## src/rtl/simmem_row_delay_tracker_if.sv

```systemverilog
// Handshake bundle between the request source and the row-delay tracker.
//   in_*      : address request (valid/ready, address, ID, AXI AxLen)
//   release_* : delayed release of the request ID (valid/ready, ID)
// master: the requester / downstream bank side; slave: the tracker.
interface simmem_row_delay_tracker_if #(
  parameter int unsigned AddrWidth = 16,
  parameter int unsigned IdWidth   = 4
);
  logic                 in_valid_i;
  logic                 in_ready_o;
  logic [AddrWidth-1:0] in_addr_i;
  logic [IdWidth-1:0]   in_id_i;
  logic [7:0]           in_burst_len_i;
  logic                 release_valid_o;
  logic                 release_ready_i;
  logic [IdWidth-1:0]   release_id_o;

  modport master (
    output in_valid_i, in_addr_i, in_id_i, in_burst_len_i, release_ready_i,
    input  in_ready_o, release_valid_o, release_id_o
  );

  modport slave (
    input  in_valid_i, in_addr_i, in_id_i, in_burst_len_i, release_ready_i,
    output in_ready_o, release_valid_o, release_id_o
  );
endinterface

```

## src/rtl/simmem_row_delay_tracker.sv

```systemverilog
// Single-bank DRAM row-buffer timing model for the simulated memory.
// Accepts one address request at a time, classifies it as row hit, row
// empty or row conflict, waits the modelled delay and then presents the
// request ID on the release handshake.
//   clk_i, rst_i : clock, asynchronous active-high reset
//   bus (slave)  : in_* request handshake, release_* ID handshake
//   hit_cnt_o    : saturating count of accepted row hits
//   miss_cnt_o   : saturating count of accepted empty/conflict requests
module simmem_row_delay_tracker #(
  parameter int unsigned AddrWidth         = 16,
  parameter int unsigned RowBufferLenWidth = 8,
  parameter int unsigned IdWidth           = 4,
  parameter int unsigned RowHitCost        = 10,
  parameter int unsigned PrechargeCost     = 50,
  parameter int unsigned ActivationCost    = 45,
  parameter int unsigned CntWidth          = 9,
  parameter int unsigned StatWidth         = 16
) (
  input  logic                         clk_i,
  input  logic                         rst_i,
  simmem_row_delay_tracker_if.slave    bus,
  output logic [StatWidth-1:0]         hit_cnt_o,
  output logic [StatWidth-1:0]         miss_cnt_o
);

  localparam int unsigned RowWidth = AddrWidth - RowBufferLenWidth;

  localparam logic [CntWidth-1:0] CostHit      = CntWidth'(RowHitCost);
  localparam logic [CntWidth-1:0] CostEmpty    = CntWidth'(ActivationCost + RowHitCost);
  localparam logic [CntWidth-1:0] CostConflict =
    CntWidth'(PrechargeCost + ActivationCost + RowHitCost);

  typedef enum logic [1:0] {
    IDLE,
    COUNT,
    RELEASE
  } state_e;

  state_e               state;
  logic [CntWidth-1:0]  cnt;
  logic [IdWidth-1:0]   id_q;
  logic [RowWidth-1:0]  open_row;
  logic                 row_open;

  logic [RowWidth-1:0]  req_row;
  logic                 is_hit;
  logic [CntWidth-1:0]  cost;
  logic [CntWidth-1:0]  delay;
  logic                 accept;

  // Column bits only select a word within the row; they carry no timing.
  logic                 unused_col_bits;
  assign unused_col_bits = ^bus.in_addr_i[RowBufferLenWidth-1:0];

  assign req_row = bus.in_addr_i[AddrWidth-1:RowBufferLenWidth];
  assign accept  = bus.in_valid_i && (state == IDLE);

  always_comb begin
    is_hit = 1'b0;
    cost   = CostEmpty;
    if (row_open) begin
      if (open_row == req_row) begin
        is_hit = 1'b1;
        cost   = CostHit;
      end else begin
        cost   = CostConflict;
      end
    end
    // One extra cycle per beat beyond the first.
    delay = cost + CntWidth'(bus.in_burst_len_i);
  end

  assign bus.in_ready_o      = (state == IDLE);
  assign bus.release_valid_o = (state == RELEASE);
  assign bus.release_id_o    = id_q;

  always_ff @(posedge clk_i or posedge rst_i) begin
    if (rst_i) begin
      state      <= IDLE;
      cnt        <= '0;
      id_q       <= '0;
      open_row   <= '0;
      row_open   <= 1'b0;
      hit_cnt_o  <= '0;
      miss_cnt_o <= '0;
    end else begin
      unique case (state)
        IDLE: begin
          if (accept) begin
            cnt      <= delay - CntWidth'(1);
            id_q     <= bus.in_id_i;
            open_row <= req_row;
            row_open <= 1'b1;
            if (is_hit) begin
              if (hit_cnt_o != '1) hit_cnt_o <= hit_cnt_o + StatWidth'(1);
            end else begin
              if (miss_cnt_o != '1) miss_cnt_o <= miss_cnt_o + StatWidth'(1);
            end
            state <= COUNT;
          end
        end
        COUNT: begin
          if (cnt == '0) begin
            state <= RELEASE;
          end else begin
            cnt <= cnt - CntWidth'(1);
          end
        end
        RELEASE: begin
          if (bus.release_ready_i) begin
            state <= IDLE;
          end
        end
        default: state <= IDLE;
      endcase
    end
  end

endmodule

```

## src/flat_wrapper.sv

```systemverilog
// flat-port wrapper written by rule: the top's interface ports become plain ports
module simmem_row_delay_tracker_flat 
#(
  parameter int unsigned AddrWidth         = 16,
  parameter int unsigned RowBufferLenWidth = 8,
  parameter int unsigned IdWidth           = 4,
  parameter int unsigned RowHitCost        = 10,
  parameter int unsigned PrechargeCost     = 50,
  parameter int unsigned ActivationCost    = 45,
  parameter int unsigned CntWidth          = 9,
  parameter int unsigned StatWidth         = 16
)
  (clk_i, rst_i, hit_cnt_o, miss_cnt_o, bus_in_valid_i, bus_in_addr_i, bus_in_id_i, bus_in_burst_len_i, bus_release_ready_i, bus_in_ready_o, bus_release_valid_o, bus_release_id_o);
  simmem_row_delay_tracker_if #(.AddrWidth(AddrWidth), .IdWidth(IdWidth)) bus_i ();
  input  logic clk_i;
  input  logic rst_i;
  output logic [StatWidth-1:0] hit_cnt_o;
  output logic [StatWidth-1:0] miss_cnt_o;
  input wire logic [$bits(bus_i.in_valid_i)-1:0] bus_in_valid_i;
  input wire logic [$bits(bus_i.in_addr_i)-1:0] bus_in_addr_i;
  input wire logic [$bits(bus_i.in_id_i)-1:0] bus_in_id_i;
  input wire logic [$bits(bus_i.in_burst_len_i)-1:0] bus_in_burst_len_i;
  input wire logic [$bits(bus_i.release_ready_i)-1:0] bus_release_ready_i;
  output wire logic [$bits(bus_i.in_ready_o)-1:0] bus_in_ready_o;
  output wire logic [$bits(bus_i.release_valid_o)-1:0] bus_release_valid_o;
  output wire logic [$bits(bus_i.release_id_o)-1:0] bus_release_id_o;
  assign bus_i.in_valid_i = bus_in_valid_i;
  assign bus_i.in_addr_i = bus_in_addr_i;
  assign bus_i.in_id_i = bus_in_id_i;
  assign bus_i.in_burst_len_i = bus_in_burst_len_i;
  assign bus_i.release_ready_i = bus_release_ready_i;
  assign bus_in_ready_o = bus_i.in_ready_o;
  assign bus_release_valid_o = bus_i.release_valid_o;
  assign bus_release_id_o = bus_i.release_id_o;
  simmem_row_delay_tracker #(.AddrWidth(AddrWidth), .RowBufferLenWidth(RowBufferLenWidth), .IdWidth(IdWidth), .RowHitCost(RowHitCost), .PrechargeCost(PrechargeCost), .ActivationCost(ActivationCost), .CntWidth(CntWidth), .StatWidth(StatWidth)) u_core (.clk_i(clk_i), .rst_i(rst_i), .bus(bus_i), .hit_cnt_o(hit_cnt_o), .miss_cnt_o(miss_cnt_o));
endmodule
```

## config.mk

```make
export PLATFORM = asap7
export DESIGN_NAME = simmem_row_delay_tracker_flat
export DESIGN_NICKNAME = d
export VERILOG_FILES = /design/src/rtl/simmem_row_delay_tracker_if.sv /design/src/rtl/simmem_row_delay_tracker.sv /design/src/flat_wrapper.sv
export SDC_FILE = /design/constraint.sdc
export NUM_CORES = 1
export LEC_CHECK = 0
export ABC_AREA = 1
export BUFFER_PORTS_ARGS = -buffer_cell BUFx4_ASAP7_75t_R
export CAP_MARGIN = 20
export CORE_AREA = 1 1 11.6 14.4
export CORNER = BC
export CTS_CLUSTER_SIZE = 30
export DETAILED_ROUTE_END_ITERATION = 16
export DIE_AREA = 0 0 12.6 15.4
export GPL_TIMING_DRIVEN = 0
export SLEW_MARGIN = 20
export SYNTH_ARGS = -nofsm -noshare
export SYNTH_HDL_FRONTEND = slang
export SYNTH_SLANG_ARGS = --single-unit
```

## constraint.sdc

```tcl
# times in ps, capacitances in fF
create_clock -name clk_i -period 600 [get_ports clk_i]
set_input_delay 60 -clock clk_i [delete_from_list [all_inputs] [get_ports clk_i]]
set_output_delay 60 -clock clk_i [all_outputs]
set_load 1 [all_outputs]
```

==> Yosys cells after proc, flatten, opt, wreduce, memory -nomap -nowiden <==
Index checks and enable logic that the tools add are counted.
{ "totals": {"register_bits": 56, "inputBits": 32, "word_cells": 42} }
{ "op_classes": {"add_sub_neg": 5, "eq_ne": 9, "muxes": 11, "n_bitwise": 1, "reduce_logical": 9} }
{ "op_table": {"columns": ["cell", "n"], "rows": [
  ["16-bit by 1-bit adder with 16-bit output (second input constant)", 2],
  ["16-bit inequality test (second input constant)", 2],
  ["9-bit two-way mux", 3],
  ["9-bit one-hot mux with 2 select lines", 1],
  ["9-bit by 1-bit subtractor with 9-bit output (second input constant)", 2],
  ["9-bit by 8-bit adder with 9-bit output", 1],
  ["9-bit logical NOT", 1],
  ["8-bit == test", 1],
  ["4-bit AND reduction", 2],
  ["7-bit two-way mux", 1],
  ["2-bit two-way mux", 3],
  ["2-bit one-hot mux with 3 select lines", 1],
  ["3-bit AND reduction", 2],
  ["2-bit by 1-bit inequality test with 1-bit output (second input constant)", 2],
  ["2-bit inequality test (second input constant)", 2],
  ["2-bit by 1-bit == test with 1-bit output (second input constant)", 1],
  ["2-bit == test (second input constant)", 1],
  ["2-bit logical NOT", 1],
  ["1-bit two-way mux", 2],
  ["2-bit AND reduction", 1],
  ["2-bit nonzero test", 1],
  ["1-bit logical AND", 1],
  ["1-bit inverter", 1]
]} }

==> Depth between registers and ports, before layout <==
Gate-level depths: netlist of the first run.
{ "logic_depth": {"word_depth": 7, "mapped_depth": 17} }

==> Worst setup path before layout of the first run <==
Ideal clock, no wire load.
{ "synth_path": {"path_type": "in2reg", "from": "input port bus_in_addr_i[12]", "to": "register u_core.cnt[7]", "setup_time_ps": 15.0, "t_arrival_ps": 302.5, "required_time_ps": 585.0, "slack_ps": 282.6, "cell_stages": 16, "path_cell_list": "XOR2x2 NAND2x1 NOR2x1 AOI21x1 XOR2x2 NAND2x1 INVx2 FAx1 OA21x2 OAI21x1 MAJx2 AOI21x1 INVx1 NAND2x1 NAND2x1 AOI21x1"} }
{ "synth_between": {"elab_chain_cells": 7} }
{ "synth_lines": {"columns": ["element", "line_no", "rtl"], "rows": [
  ["start: declaration", "flat_wrapper.sv:20", "input wire logic [$bits(bus_i.in_addr_i)-1:0] bus_in_addr_i;"],
  ["8-bit == test", "simmem_row_delay_tracker.sv:62", "if (open_row == req_row) begin"],
  ["7-bit two-way mux", "simmem_row_delay_tracker.sv:62", null],
  ["9-bit two-way mux", "simmem_row_delay_tracker.sv:61", "if (row_open) begin"],
  ["9-bit by 8-bit adder with 9-bit output", "simmem_row_delay_tracker.sv:70", "delay = cost + CntWidth'(bus.in_burst_len_i);"],
  ["9-bit by 1-bit subtractor with 9-bit output", "simmem_row_delay_tracker.sv:90", "cnt <= delay - CntWidth'(1);"],
  ["9-bit two-way mux", "simmem_row_delay_tracker.sv:89", "if (accept) begin"],
  ["9-bit one-hot mux with 2 select lines", "simmem_row_delay_tracker.sv:87", "unique case (state)"],
  ["end signal: assignment", "simmem_row_delay_tracker.sv:90", null],
  ["end signal: assignment", "simmem_row_delay_tracker.sv:106", "cnt <= cnt - CntWidth'(1);"],
  ["end: declaration", "simmem_row_delay_tracker.sv:40", "logic [CntWidth-1:0] cnt;"]
]} }
Every way passes these cells. The select of a mux whose other input is x is not followed.
A chain may end at the register's enable or synchronous reset.

==> Worst setup path in the final report of the first run <==
{ "layout_path": {"from": "register u_core.open_row[4]", "to": "register u_core.cnt[7]"} }
{ "layout_between": {"elab_chain_cells": 7} }
{ "layout_lines": {"columns": ["element", "line_no", "rtl"], "rows": [
  ["start: declaration", "simmem_row_delay_tracker.sv:42", "logic [RowWidth-1:0] open_row;"],
  ["start signal: assignment", "simmem_row_delay_tracker.sv:92", "open_row <= req_row;"],
  ["8-bit == test", "simmem_row_delay_tracker.sv:62", null],
  ["7-bit two-way mux", "simmem_row_delay_tracker.sv:62", null],
  ["9-bit two-way mux", "simmem_row_delay_tracker.sv:61", null],
  ["9-bit by 8-bit adder with 9-bit output", "simmem_row_delay_tracker.sv:70", null],
  ["9-bit by 1-bit subtractor with 9-bit output", "simmem_row_delay_tracker.sv:90", null],
  ["9-bit two-way mux", "simmem_row_delay_tracker.sv:89", null],
  ["9-bit one-hot mux with 2 select lines", "simmem_row_delay_tracker.sv:87", null]
]} }
Every way passes these cells. The select of a mux whose other input is x is not followed.

==> impl_metrics.json, run 1 <==
{
  "outcome": "finished clean",
  "async_reset_ff_frac": 1.000,
  "r2r_slack_ps": 268,
  "cts.repair.resized": 0,
  "postCtsSetupBuffers": 0,
  "setup_viol": 0,
  "synth_commonest_cells": "NOR2x1 (67), INVx1 (65), DFFASRHQNx1 (56)",
  "chipWidth_um": 12.60,
  "cts-root-buf": "BUFx4",
  "gr-usage-m2": 0.1506,
  "start_util": 0.4030,
  "synth_seq_area_share": 0.3781,
  "drt_iter0_drc": 42,
  "ys_ff_latch": 56,
  "synth.top_cells.by_area": "DFFASRHQNx1 (38%), NOR2x1 (10%), XOR2x2 (10%)",
  "swShare": 0.4164,
  "skew_ps": 3.243,
  "cts_tree": "built",
  "wl_m2_um": 429,
  "clock-sinks": 56,
  "power_density_mw_per_mm2": 9918,
  "wl_m3_um": 516,
  "avgSynthCellArea_um2": 0.1331,
  "rsz0062_at_grt": "false",
  "pwr-share-comb": 0.584,
  "p_switching_uw": 284.2,
  "coreArea_um2": 139.3,
  "cp-start-kind": "flop",
  "maxSlewViolCount": 0,
  "hpwl_um": 825.8,
  "synth_top_area_cell": "DFFASRHQNx1",
  "insertion_delay_ps": 45,
  "hold_viol": 0,
  "slowest_delay_ps": 54,
  "cp_max_fo": 6,
  "hold_slack_ps": 30.47,
  "drt_first_pass_iters": 3,
  "cp_cell_sequence": "XOR2x2 -> NAND2x1 -> NOR2x1 -> AOI21x1 -> XOR2x2 -> NAND2x1 -> INVx2 -> FAx1 -> OA21x2 -> OAI21x1 -> MAJx2 -> AOI21x1 -> INVx1 -> NAND2x1 -> NAND2x1 -> AOI21x1",
  "drc": 0,
  "path_clk_slew_ps": 23,
  "grt_pass1_wl_mm": 1.734,
  "viasPerCell": 5.877,
  "io_buffers": 61,
  "die_area_um2": 194.0,
  "syn2layout_area_growth_pct": 22.54,
  "yosysWarnings": 1,
  "worst_pin_slew_ps": 91.81,
  "path_class": "reg -> reg",
  "rows": 49,
  "yosysMostFrequentCell": "NOR2x1",
  "num_vias": 3785,
  "grt_usage": 0.06719,
  "top_usage_layer": "M2",
  "leakage_nw": 38.77,
  "synthCells": 422,
  "wl_mm": 1.043,
  "ir_drop_v": 0.003654,
  "place_congestion": 0.5274,
  "postPlaceCellArea_um2": 67.97,
  "cpMostUsedCell": "NAND2x1",
  "avgRoutedWirePerCell_um": 1.620,
  "cp.arrival_ps": 365,
  "diodes": 0,
  "synth_ff_type": "DFFASRHQNx1",
  "drive_above_1_share": 0.2967,
  "worst_path_max_delay_cell": "DFFASRHQNx1",
  "finalCriticalPeriod_ps": 331.8,
  "num_io_pins": 70,
  "internal_power_uw": 398.2,
  "design_area_um2": 68.80,
  "fin_nets": 579,
  "power_frac_seq": 0.301,
  "yosysTopAreaCellShare": 0.3781,
  "die_h_um": 15.40,
  "postCtsHoldBufs": 0,
  "wl_m4_um": 60,
  "ant_nets": 0,
  "required_ps": 633,
  "htreeDepth": 2,
  "grt_pass1_vias": 3754,
  "numCtsBuffers": 5,
  "relSlewSlack": 0.7131,
  "use_m4": 0.01793,
  "maxCapViolCount": 0,
  "finalSetupTns_ps": 0,
  "post-route-period-util": 0.5529,
  "syn_area_um2": 56.15,
  "use_m3": 0.1375,
  "cts_buffer_depth": 2,
  "min_path_type": "in -> reg",
  "yosysUniqueCellTypes": 34,
  "grt_overflow": 0,
  "fmax_ghz": 3.014,
  "cp-end-kind": "flop",
  "clock_power_share": 0.115,
  "grt_max_degree": 34
}
-- power by group through the flow --
| stage | Clock [mW] | Combinational, mW | Sequential [mW] |
|---|---|---|---|
| final | 0.0786 | 0.398 | 0.206 |
| after detailed placement | 0 | 0.400 | 0.210 |
| after global placement | 0 | 0.396 | 0.210 |
| after floorplan | 0 | 0.344 | 0.206 |
| after CTS | 0.0804 | 0.401 | 0.206 |
| after global routing | 0.0836 | 0.417 | 0.209 |
-- final timing paths --
check | endpoint | depth (start not counted) | from
max | u_core.cnt[7]$_DFFE_PP0P_ | 16 | u_core.open_row[4]$_DFFE_PP0P_
min | u_core.row_open$_DFFE_PP0P_ | 2 | bus_in_valid_i
max reg2reg | u_core.cnt[7]$_DFFE_PP0P_ | 16 | u_core.open_row[4]$_DFFE_PP0P_
min reg2reg | u_core.hit_cnt_o[15]$_DFFE_PP0P_ | 1 | u_core.hit_cnt_o[15]$_DFFE_PP0P_
max in group asynchronous | u_core.bus.release_id_o[0]$_DFFE_PP0P_ | 3 | rst_i
min in group asynchronous | u_core.row_open$_DFFE_PP0P_ | 2 | rst_i
-- per-stage QoR --
stage / std cells / power [mW] / utilization / setup WS [ps]
floorplan: 477 / 0.5504 / - / 282.6
global placement: 636 / 0.6054 / 0.4855 / 244.0
detailed placement: 637 / 0.6098 / 0.4879 / 243.6
CTS: 644 / 0.6874 / 0.4939 / 266.5
global route: 644 / 0.7093 / 0.4939 / 254.5
finish: 644 / 0.6824 / 0.4939 / 268.2
-- critical path, delay by kind of cell (launching register included) --
family | cells | cell delay [ps]
flip-flops | 1 | 54
buffers and inverters | 2 | 19
XOR/XNOR | 2 | 56
AO/OA/AOI/OAI | 5 | 82
adder cells (fa/ha/maj) | 2 | 47
AND/OR/NAND/NOR | 5 | 58
-- per-layer routing --
layer | vias up | part of all wire
M1 | 1506 | -
M2 | 2113 | 0.41
M3 | 128 | 0.49
M4 | 38 | 0.058
M5 | 0 | 0.035
M6 | 0 | 0
M7 | - | 0
-- logic make-up after synthesis --
| family | Yosys count | synth area share |
|---|---|---|
| simple gates | 151 | 0.2508 |
| compound gates | 87 | 0.1623 |
| buf+inv | 78 | 0.06751 |
| flops | 56 | 0.3781 |
| xor+xnor | 47 | 0.1345 |
| fa+ha+maj | 2 | 0.005972 |
| other cells | 1 | 0.0007790 |
-- sequential cells by signal (all words and copies together), names as in the netlist --
name,flops
u_core.open_row,8
u_core.miss_cnt_o,16
u_core.bus.release_id_o,4
u_core.row_open,1
u_core.state,2
u_core.hit_cnt_o,16
u_core.cnt,9
-- cell type report --
type                       instances  area, µm²
fill                             773      70.51
multi-input combinational        287      31.08
sequential                        56      21.23
timing repair buffer              62      6.546
inverter                          71      3.208
tap                               98      2.858
tie                               56      2.449
clock buffer                       6     0.7436
buffer                             7     0.5978
clock inverter                     1    0.08748
-- placed cells by master (no fill, tap or decap), types with 10 or more instances in the layout --
cell type | synthesis | final
AND2x2 | 14 | 14
AND3x1 | 14 | 14
AO21x1 | 34 | 34
AOI21x1 | 18 | 18
BUFx4 | 0 | 66
DFFASRHQNx1 | 56 | 56
INVx1 | 65 | 64
NAND2x1 | 38 | 38
NOR2x1 | 67 | 67
OAI21x1 | 19 | 19
TIEHIx1 | 1 | 56
XNOR2x2 | 10 | 10
XOR2x2 | 36 | 36
No activity file was read; power rests on OpenSTA's default activity.
==> run 2, diff against run 1 <==
==> constraint.sdc (replaced) <==
# times in ps, capacitances in fF
create_clock -name clk_i -period 340 [get_ports clk_i]
set_input_delay 34 -clock clk_i [delete_from_list [all_inputs] [get_ports clk_i]]
set_output_delay 34 -clock clk_i [all_outputs]
set_load 1 [all_outputs]
==> run 2 against run 1 <==
Utilization grew 0.44 points. Worst setup slack lost 250 ps. Die area is the same. Highest routed layer unchanged. Combinational power grew 83%. First-iteration DRC count shrank 29%. Via count grew 0.85%. Worst hold slack lost 26 ps. Maximum frequency grew 2.3%.
==> impl_metrics.json, run 2 (same netlist as run 1, synthesis figures left out) <==
{
  "outcome": "finished clean",
  "grt_pass1_wl_mm": 1.734,
  "drt_first_pass_iters": 3,
  "hold_viol": 0,
  "cp.arrival_ps": 357,
  "path_class": "reg -> reg",
  "fin_nets": 586,
  "cts.repair.resized": 0,
  "cts_tree": "built",
  "num_io_pins": 70,
  "nFillCells": 776,
  "rows": 49,
  "dp_slack_ps": 9.571,
  "chipWidth_um": 12.60,
  "clock-sinks": 56,
  "viasPerCell": 5.863,
  "drt_iter0_drc": 30,
  "grt_overflow": 0,
  "coreArea_um2": 139.3,
  "largestRegisters": "u_core.hit_cnt_o (16), u_core.miss_cnt_o (16), u_core.cnt (9)",
  "drive_above_1_share": 0.3056,
  "wl_mm": 1.045,
  "cp-start-kind": "flop",
  "path_clk_slew_ps": 23,
  "skew_ps": 3.129,
  "finalCriticalPeriod_ps": 324.4,
  "fin_ws_ps": 15.62,
  "avgRoutedWirePerCell_um": 1.605,
  "relSlewSlack": 0.7131,
  "drc": 0,
  "die_area_um2": 194.0,
  "htreeDepth": 2,
  "setup_viol": 0,
  "syn2layout_area_growth_pct": 23.63,
  "grt_usage": 0.06719,
  "ant_nets": 0,
  "cp-end-kind": "flop",
  "leakage_nw": 39.30,
  "cts-root-buf": "BUFx4",
  "cp_max_fo": 6,
  "min_path_type": "in -> reg",
  "postCtsHoldBufs": 0,
  "post-route-period-util": 0.9540,
  "die_h_um": 15.40,
  "insertion_delay_ps": 45,
  "cts_buffer_depth": 2,
  "fmax_ghz": 3.083,
  "final_cell_mix": "NOR2x1 (67), BUFx4 (66), INVx1 (64), DFFASRHQNx1 (56), TIEHIx1 (56)",
  "ir_drop_v": 0.006430,
  "start_util": 0.4030,
  "hpwl_um": 825.8,
  "place_congestion": 0.5274,
  "rsz0062_at_grt": "false",
  "r2r_slack_ps": 16,
  "maxCapViolCount": 0,
  "num_vias": 3817,
  "worst_pin_slew_ps": 91.81,
  "hold_slack_ps": 4.602,
  "finalSetupTns_ps": 0,
  "diodes": 0,
  "required_ps": 373,
  "grt_max_degree": 34,
  "numCtsBuffers": 5,
  "power_density_mw_per_mm2": 17680,
  "grt_pass1_vias": 3754,
  "postCtsSetupBuffers": 0,
  "total_power_mw": 1.227,
  "maxSlewViolCount": 0,
  "io_buffers": 61,
  "final_common_cell": "NOR2x1"
}
-- run 2: changes by cell type in the layout (fill, tap and decap cells not counted), sizes merged --
cell	delta
BUF	+7
-- run 2: metrics by stage --
stage | util | instances | area (µm²)
6_report | 0.4983 | 651 | 69.42
5_1_grt | 0.4983 | 651 | 69.42
4_1_cts | 0.4939 | 644 | 68.80
3_5_place_dp | 0.4879 | 637 | 67.97
3_3_place_gp | 0.4855 | 636 | 67.64
2_1_floorplan | - | 477 | 58.55
-- run 2: worst max-delay path, stage by stage (launching register included) --
cell and delay [ps]:
DFFASRHQNx1 53, XOR2x2 23, NAND2x1 13, NOR2x1 15
AOI21x1 21, XOR2x2 30, NAND2x1 13, INVx2 11
FAx1 22, OA21x2 22, OAI21x1 14, MAJx2 24
AOI21x1 12, INVx1 9, NAND2x1 9, NAND2x1 8
AOI21x1 10
-- run 2: cell type report --
cell class	instances	area [µm²]	share of cell area
buffer	7	0.5978	0.008612
clock buffer	6	0.7436	0.01071
clock inverter	1	0.08748	0.001260
inverter	71	3.208	0.04621
multi-input combinational	287	31.08	0.4478
sequential	56	21.23	0.3058
tap	98	2.858	0.04117
tie	56	2.449	0.03529
timing repair buffer	69	7.159	0.1031
-- run 2: path summary, 6_finish.rpt --
| path | start | cells past startpoint | end |
|---|---|---|---|
| setup reg to reg | u_core.open_row[1]$_DFFE_PP0P_ | 16 | u_core.cnt[7]$_DFFE_PP0P_ |
| hold reg to reg | u_core.hit_cnt_o[15]$_DFFE_PP0P_ | 1 | u_core.hit_cnt_o[15]$_DFFE_PP0P_ |
| setup / recovery | u_core.open_row[1]$_DFFE_PP0P_ | 16 | u_core.cnt[7]$_DFFE_PP0P_ |
| min in group asynchronous | rst_i | 2 | u_core.row_open$_DFFE_PP0P_ |
| hold / removal | bus_in_valid_i | 2 | u_core.row_open$_DFFE_PP0P_ |
| max in group asynchronous | rst_i | 3 | u_core.bus.release_id_o[0]$_DFFE_PP0P_ |
-- run 2: power breakdown --
| part | leakage (nW) | switching (mW) | internal (mW) | total, mW |
|---|---|---|---|---|
| registers | 6.27 | 0.0660 | 0.293 | 0.359 |
| clock network | 0.674 | 0.0812 | 0.0576 | 0.139 |
| logic | 32.4 | 0.359 | 0.371 | 0.730 |
-- run 2: per-layer routing --
metal,vias up,track usage,wire [µm]
M4,38,0.01793,60
M6,0,0,0
M7,-,0,0
M1,1520,-,-
M5,0,0.02143,36
M2,2132,0.1506,430
M3,127,0.1375,518
==> run 3, diff against run 2 <==
--- a/config.mk
+++ b/config.mk
@@ -5,14 +5,13 @@
 export SDC_FILE = /design/constraint.sdc
 export NUM_CORES = 1
 export LEC_CHECK = 0
-export ABC_AREA = 1
 export BUFFER_PORTS_ARGS = -buffer_cell BUFx4_ASAP7_75t_R
 export CAP_MARGIN = 20
-export CORE_AREA = 1 1 11.6 14.4
+export CORE_AREA = 1 1 10.9 13.5
 export CORNER = BC
 export CTS_CLUSTER_SIZE = 30
 export DETAILED_ROUTE_END_ITERATION = 16
-export DIE_AREA = 0 0 12.6 15.4
+export DIE_AREA = 0 0 11.9 14.5
 export GPL_TIMING_DRIVEN = 0
 export SLEW_MARGIN = 20
 export SYNTH_ARGS = -nofsm -noshare
==> run 3 against run 2 <==
Non-clock buffer count decreased by 3. Highest routed layer unchanged. Wire length decreased by 13%. Register-to-register slack got worse by 4 ps. Critical path type unchanged.
==> impl_metrics.json, run 3 <==
{
  "finalSetupTns_ps": 0,
  "avgRoutedWirePerCell_um": 1.657,
  "grt_overflow": 0,
  "numCtsBuffers": 5,
  "fin_nets": 488,
  "path_class": "reg -> reg",
  "cp_max_fo": 5,
  "io_buffers": 60,
  "required_ps": 375,
  "async_reset_ff_frac": 1.000,
  "worstReg2RegStart": "u_core.open_row[5]$_DFFE_PP0P_",
  "maxSlewViolCount": 0,
  "p_switching_uw": 108.9,
  "worst_path_max_delay_cell": "DFFASRHQNx1",
  "chipWidth_um": 11.90,
  "insertion_delay_ps": 46,
  "hold_viol": 0,
  "crit_family": "simple AND/OR/NAND/NOR gates",
  "synth.top_cells.by_area": "DFFASRHQNx1 (44%), XNOR2x2 (9.6%), INVx1 (4.9%)",
  "synthCells": 330,
  "cp-startpoint": "u_core.open_row[5]$_DFFE_PP0P_",
  "die_h_um": 14.50,
  "cp_num_buf_inv": 0,
  "ant_nets": 0,
  "largestRegisters": "u_core.hit_cnt_o (16), u_core.miss_cnt_o (16), u_core.cnt (9)",
  "drt_first_pass_iters": 3,
  "place_congestion": 0.5275,
  "final_common_cell": "BUFx4",
  "hold_slack_ps": 4.958,
  "cp-start-kind": "flop",
  "synth_seq_area_share": 0.4387,
  "leakage_nw": 37.57,
  "clock_power_share": 0.403,
  "power_density_mw_per_mm2": 5902,
  "cp-end-kind": "flop",
  "post-route-period-util": 0.9646,
  "path_clk_slew_ps": 24,
  "pwr-share-comb": 0.127,
  "wl_um": 908,
  "maxCapViolCount": 0,
  "swShare": 0.3009,
  "syn_area_um2": 48.39,
  "outcome": "finished clean",
  "ir_drop_v": 0.002643,
  "power_frac_seq": 0.470,
  "yosysUniqueCellTypes": 35,
  "skew_ps": 3.783,
  "avgSynthCellArea_um2": 0.1466,
  "use_m4": 0.02308,
  "cts-root-buf": "BUFx4",
  "min_from": "bus_in_id_i[2]",
  "gr-usage-m2": 0.1376,
  "start_util": 0.3964,
  "num_io_pins": 70,
  "hpwl_um": 694.6,
  "postPlaceCellArea_um2": 59.94,
  "synth_ff_type": "DFFASRHQNx1",
  "htreeDepth": 2,
  "coreArea_um2": 122.1,
  "rows": 46,
  "viasPerCell": 6.002,
  "slowest_delay_ps": 52,
  "die_area_um2": 172.6,
  "cp.arrival_ps": 363,
  "yosysMostFrequentCell": "DFFASRHQNx1",
  "syn2layout_area_growth_pct": 26.73,
  "drive_above_1_share": 0.3596,
  "cp_cell_sequence": "XOR2x1 -> AND4x2 -> AND2x4 -> AO21x1 -> NAND2x1 -> NAND2x1 -> FAx1 -> OA211x2 -> OAI22x1 -> AOI211x1 -> OR3x1 -> XNOR2x2 -> AO21x1",
  "internal_power_uw": 253.0,
  "cts_buffer_depth": 2,
  "setup_viol": 0,
  "relSlewSlack": 0.6989,
  "top_usage_layer": "M3",
  "min_path_type": "in -> reg",
  "use_m3": 0.1384,
  "rsz0062_at_grt": "false",
  "final_cell_mix": "BUFx4 (65), DFFASRHQNx1 (56), TIEHIx1 (56), INVx1 (53), XNOR2x2 (29)",
  "worst_pin_slew_ps": 96.37,
  "grt_usage": 0.06688,
  "synth_commonest_cells": "DFFASRHQNx1 (56), INVx1 (54), XNOR2x2 (29)",
  "cts_tree": "built",
  "ys_ff_latch": 56,
  "num_vias": 3289,
  "drc": 0,
  "grt_pass1_wl_mm": 1.504,
  "finalCriticalPeriod_ps": 328.0,
  "yosysTopAreaCellShare": 0.4387,
  "grt_pass1_vias": 3337,
  "clock-sinks": 56,
  "grt_max_degree": 31,
  "synth_top_area_cell": "DFFASRHQNx1",
  "postCtsHoldBufs": 0,
  "design_area_um2": 61.32,
  "fmax_ghz": 3.049,
  "drt_iter0_drc": 96,
  "diodes": 0,
  "yosysWarnings": 1
}
-- run 3: cell count changes after synthesis, sizes merged, moves of 6 or more --
| cell | before | now |
|---|---|---|
| AOI21 | 18 | 2 |
| AND3 | 16 | 8 |
| OR2 | 1 | 7 |
| AO21 | 35 | 11 |
| OR5 | 0 | 8 |
| INV | 71 | 54 |
| NAND2 | 38 | 18 |
| OA21 | 8 | 16 |
| XOR2 | 37 | 10 |
| XNOR2 | 10 | 31 |
| OR3 | 1 | 20 |
| OR4 | 1 | 13 |
| NOR2 | 69 | 6 |
-- run 3: cells by family after synthesis --
group	count (synthesis)	synth area share
other cells	1	0.0009039
compound gates	60	0.1440
fa+ha+maj	1	0.004218
xor+xnor	41	0.1389
flops	56	0.4387
simple gates	107	0.2088
buf+inv	64	0.06448
-- run 3: final timing paths --
kind	end	slack, ps	depth (start not counted)
worst max register to register	u_core.cnt[7]$_DFFE_PP0P_	12	13
worst min-delay path	u_core.bus.release_id_o[2]$_DFFE_PP0P_	5	2
min in group asynchronous	u_core.miss_cnt_o[5]$_DFFE_PP0P_	9	2
worst min register to register	u_core.hit_cnt_o[15]$_DFFE_PP0P_	43	1
max in group asynchronous	u_core.hit_cnt_o[3]$_DFFE_PP0P_	271	3
worst max-delay path	u_core.cnt[7]$_DFFE_PP0P_	12	13
-- run 3: power groups by stage --
stage               Clock (mW)  Combinational, mW  Sequential (mW)
detailed placement           0             0.0455            0.176
finish                   0.146             0.0459            0.170
floorplan                    0             0.0292            0.177
global route             0.156             0.0484            0.170
CTS                      0.150             0.0455            0.170
global placement             0             0.0435            0.177
-- run 3: area by class of cell --
type / instances / area (µm²)
clock inverter: 2 / 0.4082
inverter: 54 / 2.377
tap: 92 / 2.683
tie: 56 / 2.449
fill: 668 / 60.74
clock buffer: 6 / 0.7436
timing repair buffer: 63 / 6.619
multi-input combinational: 209 / 24.06
buffer: 10 / 0.7582
sequential: 56 / 21.23
-- run 3: worst register-to-register path, delay by kind of cell, from the launching register on --
kind | cells | stage delay, ps
fa+ha+maj | 1 | 21
flops | 1 | 52
xor+xnor | 2 | 40
simple gates | 5 | 103
compound gates | 5 | 101
-- run 3: layer usage --
metal	up-vias	wire length (µm)
M1	1279	-
M2	1829	320
M3	137	474
M4	44	65
M5	0	47
M6	0	0
M7	-	0
-- run 3: timing repair --
item | in CTS | in global routing
hold endpoints to repair | 0 | 0
setup buffers | 0 | 2
endpoints found under the setup margin | 0 | 1
gates resized for setup | 0 | 1
-- run 3: metrics by stage --
step	setup slack, ps	cells	power [mW]	utilization
detailed placement	7.072	538	0.2213	0.4910
floorplan	26.65	385	0.2057	-
CTS	3.595	546	0.3661	0.5005
finish	12.03	548	0.3620	0.5024
global placement	10.45	537	0.2203	0.4883
global route	1.289	548	0.3741	0.5024
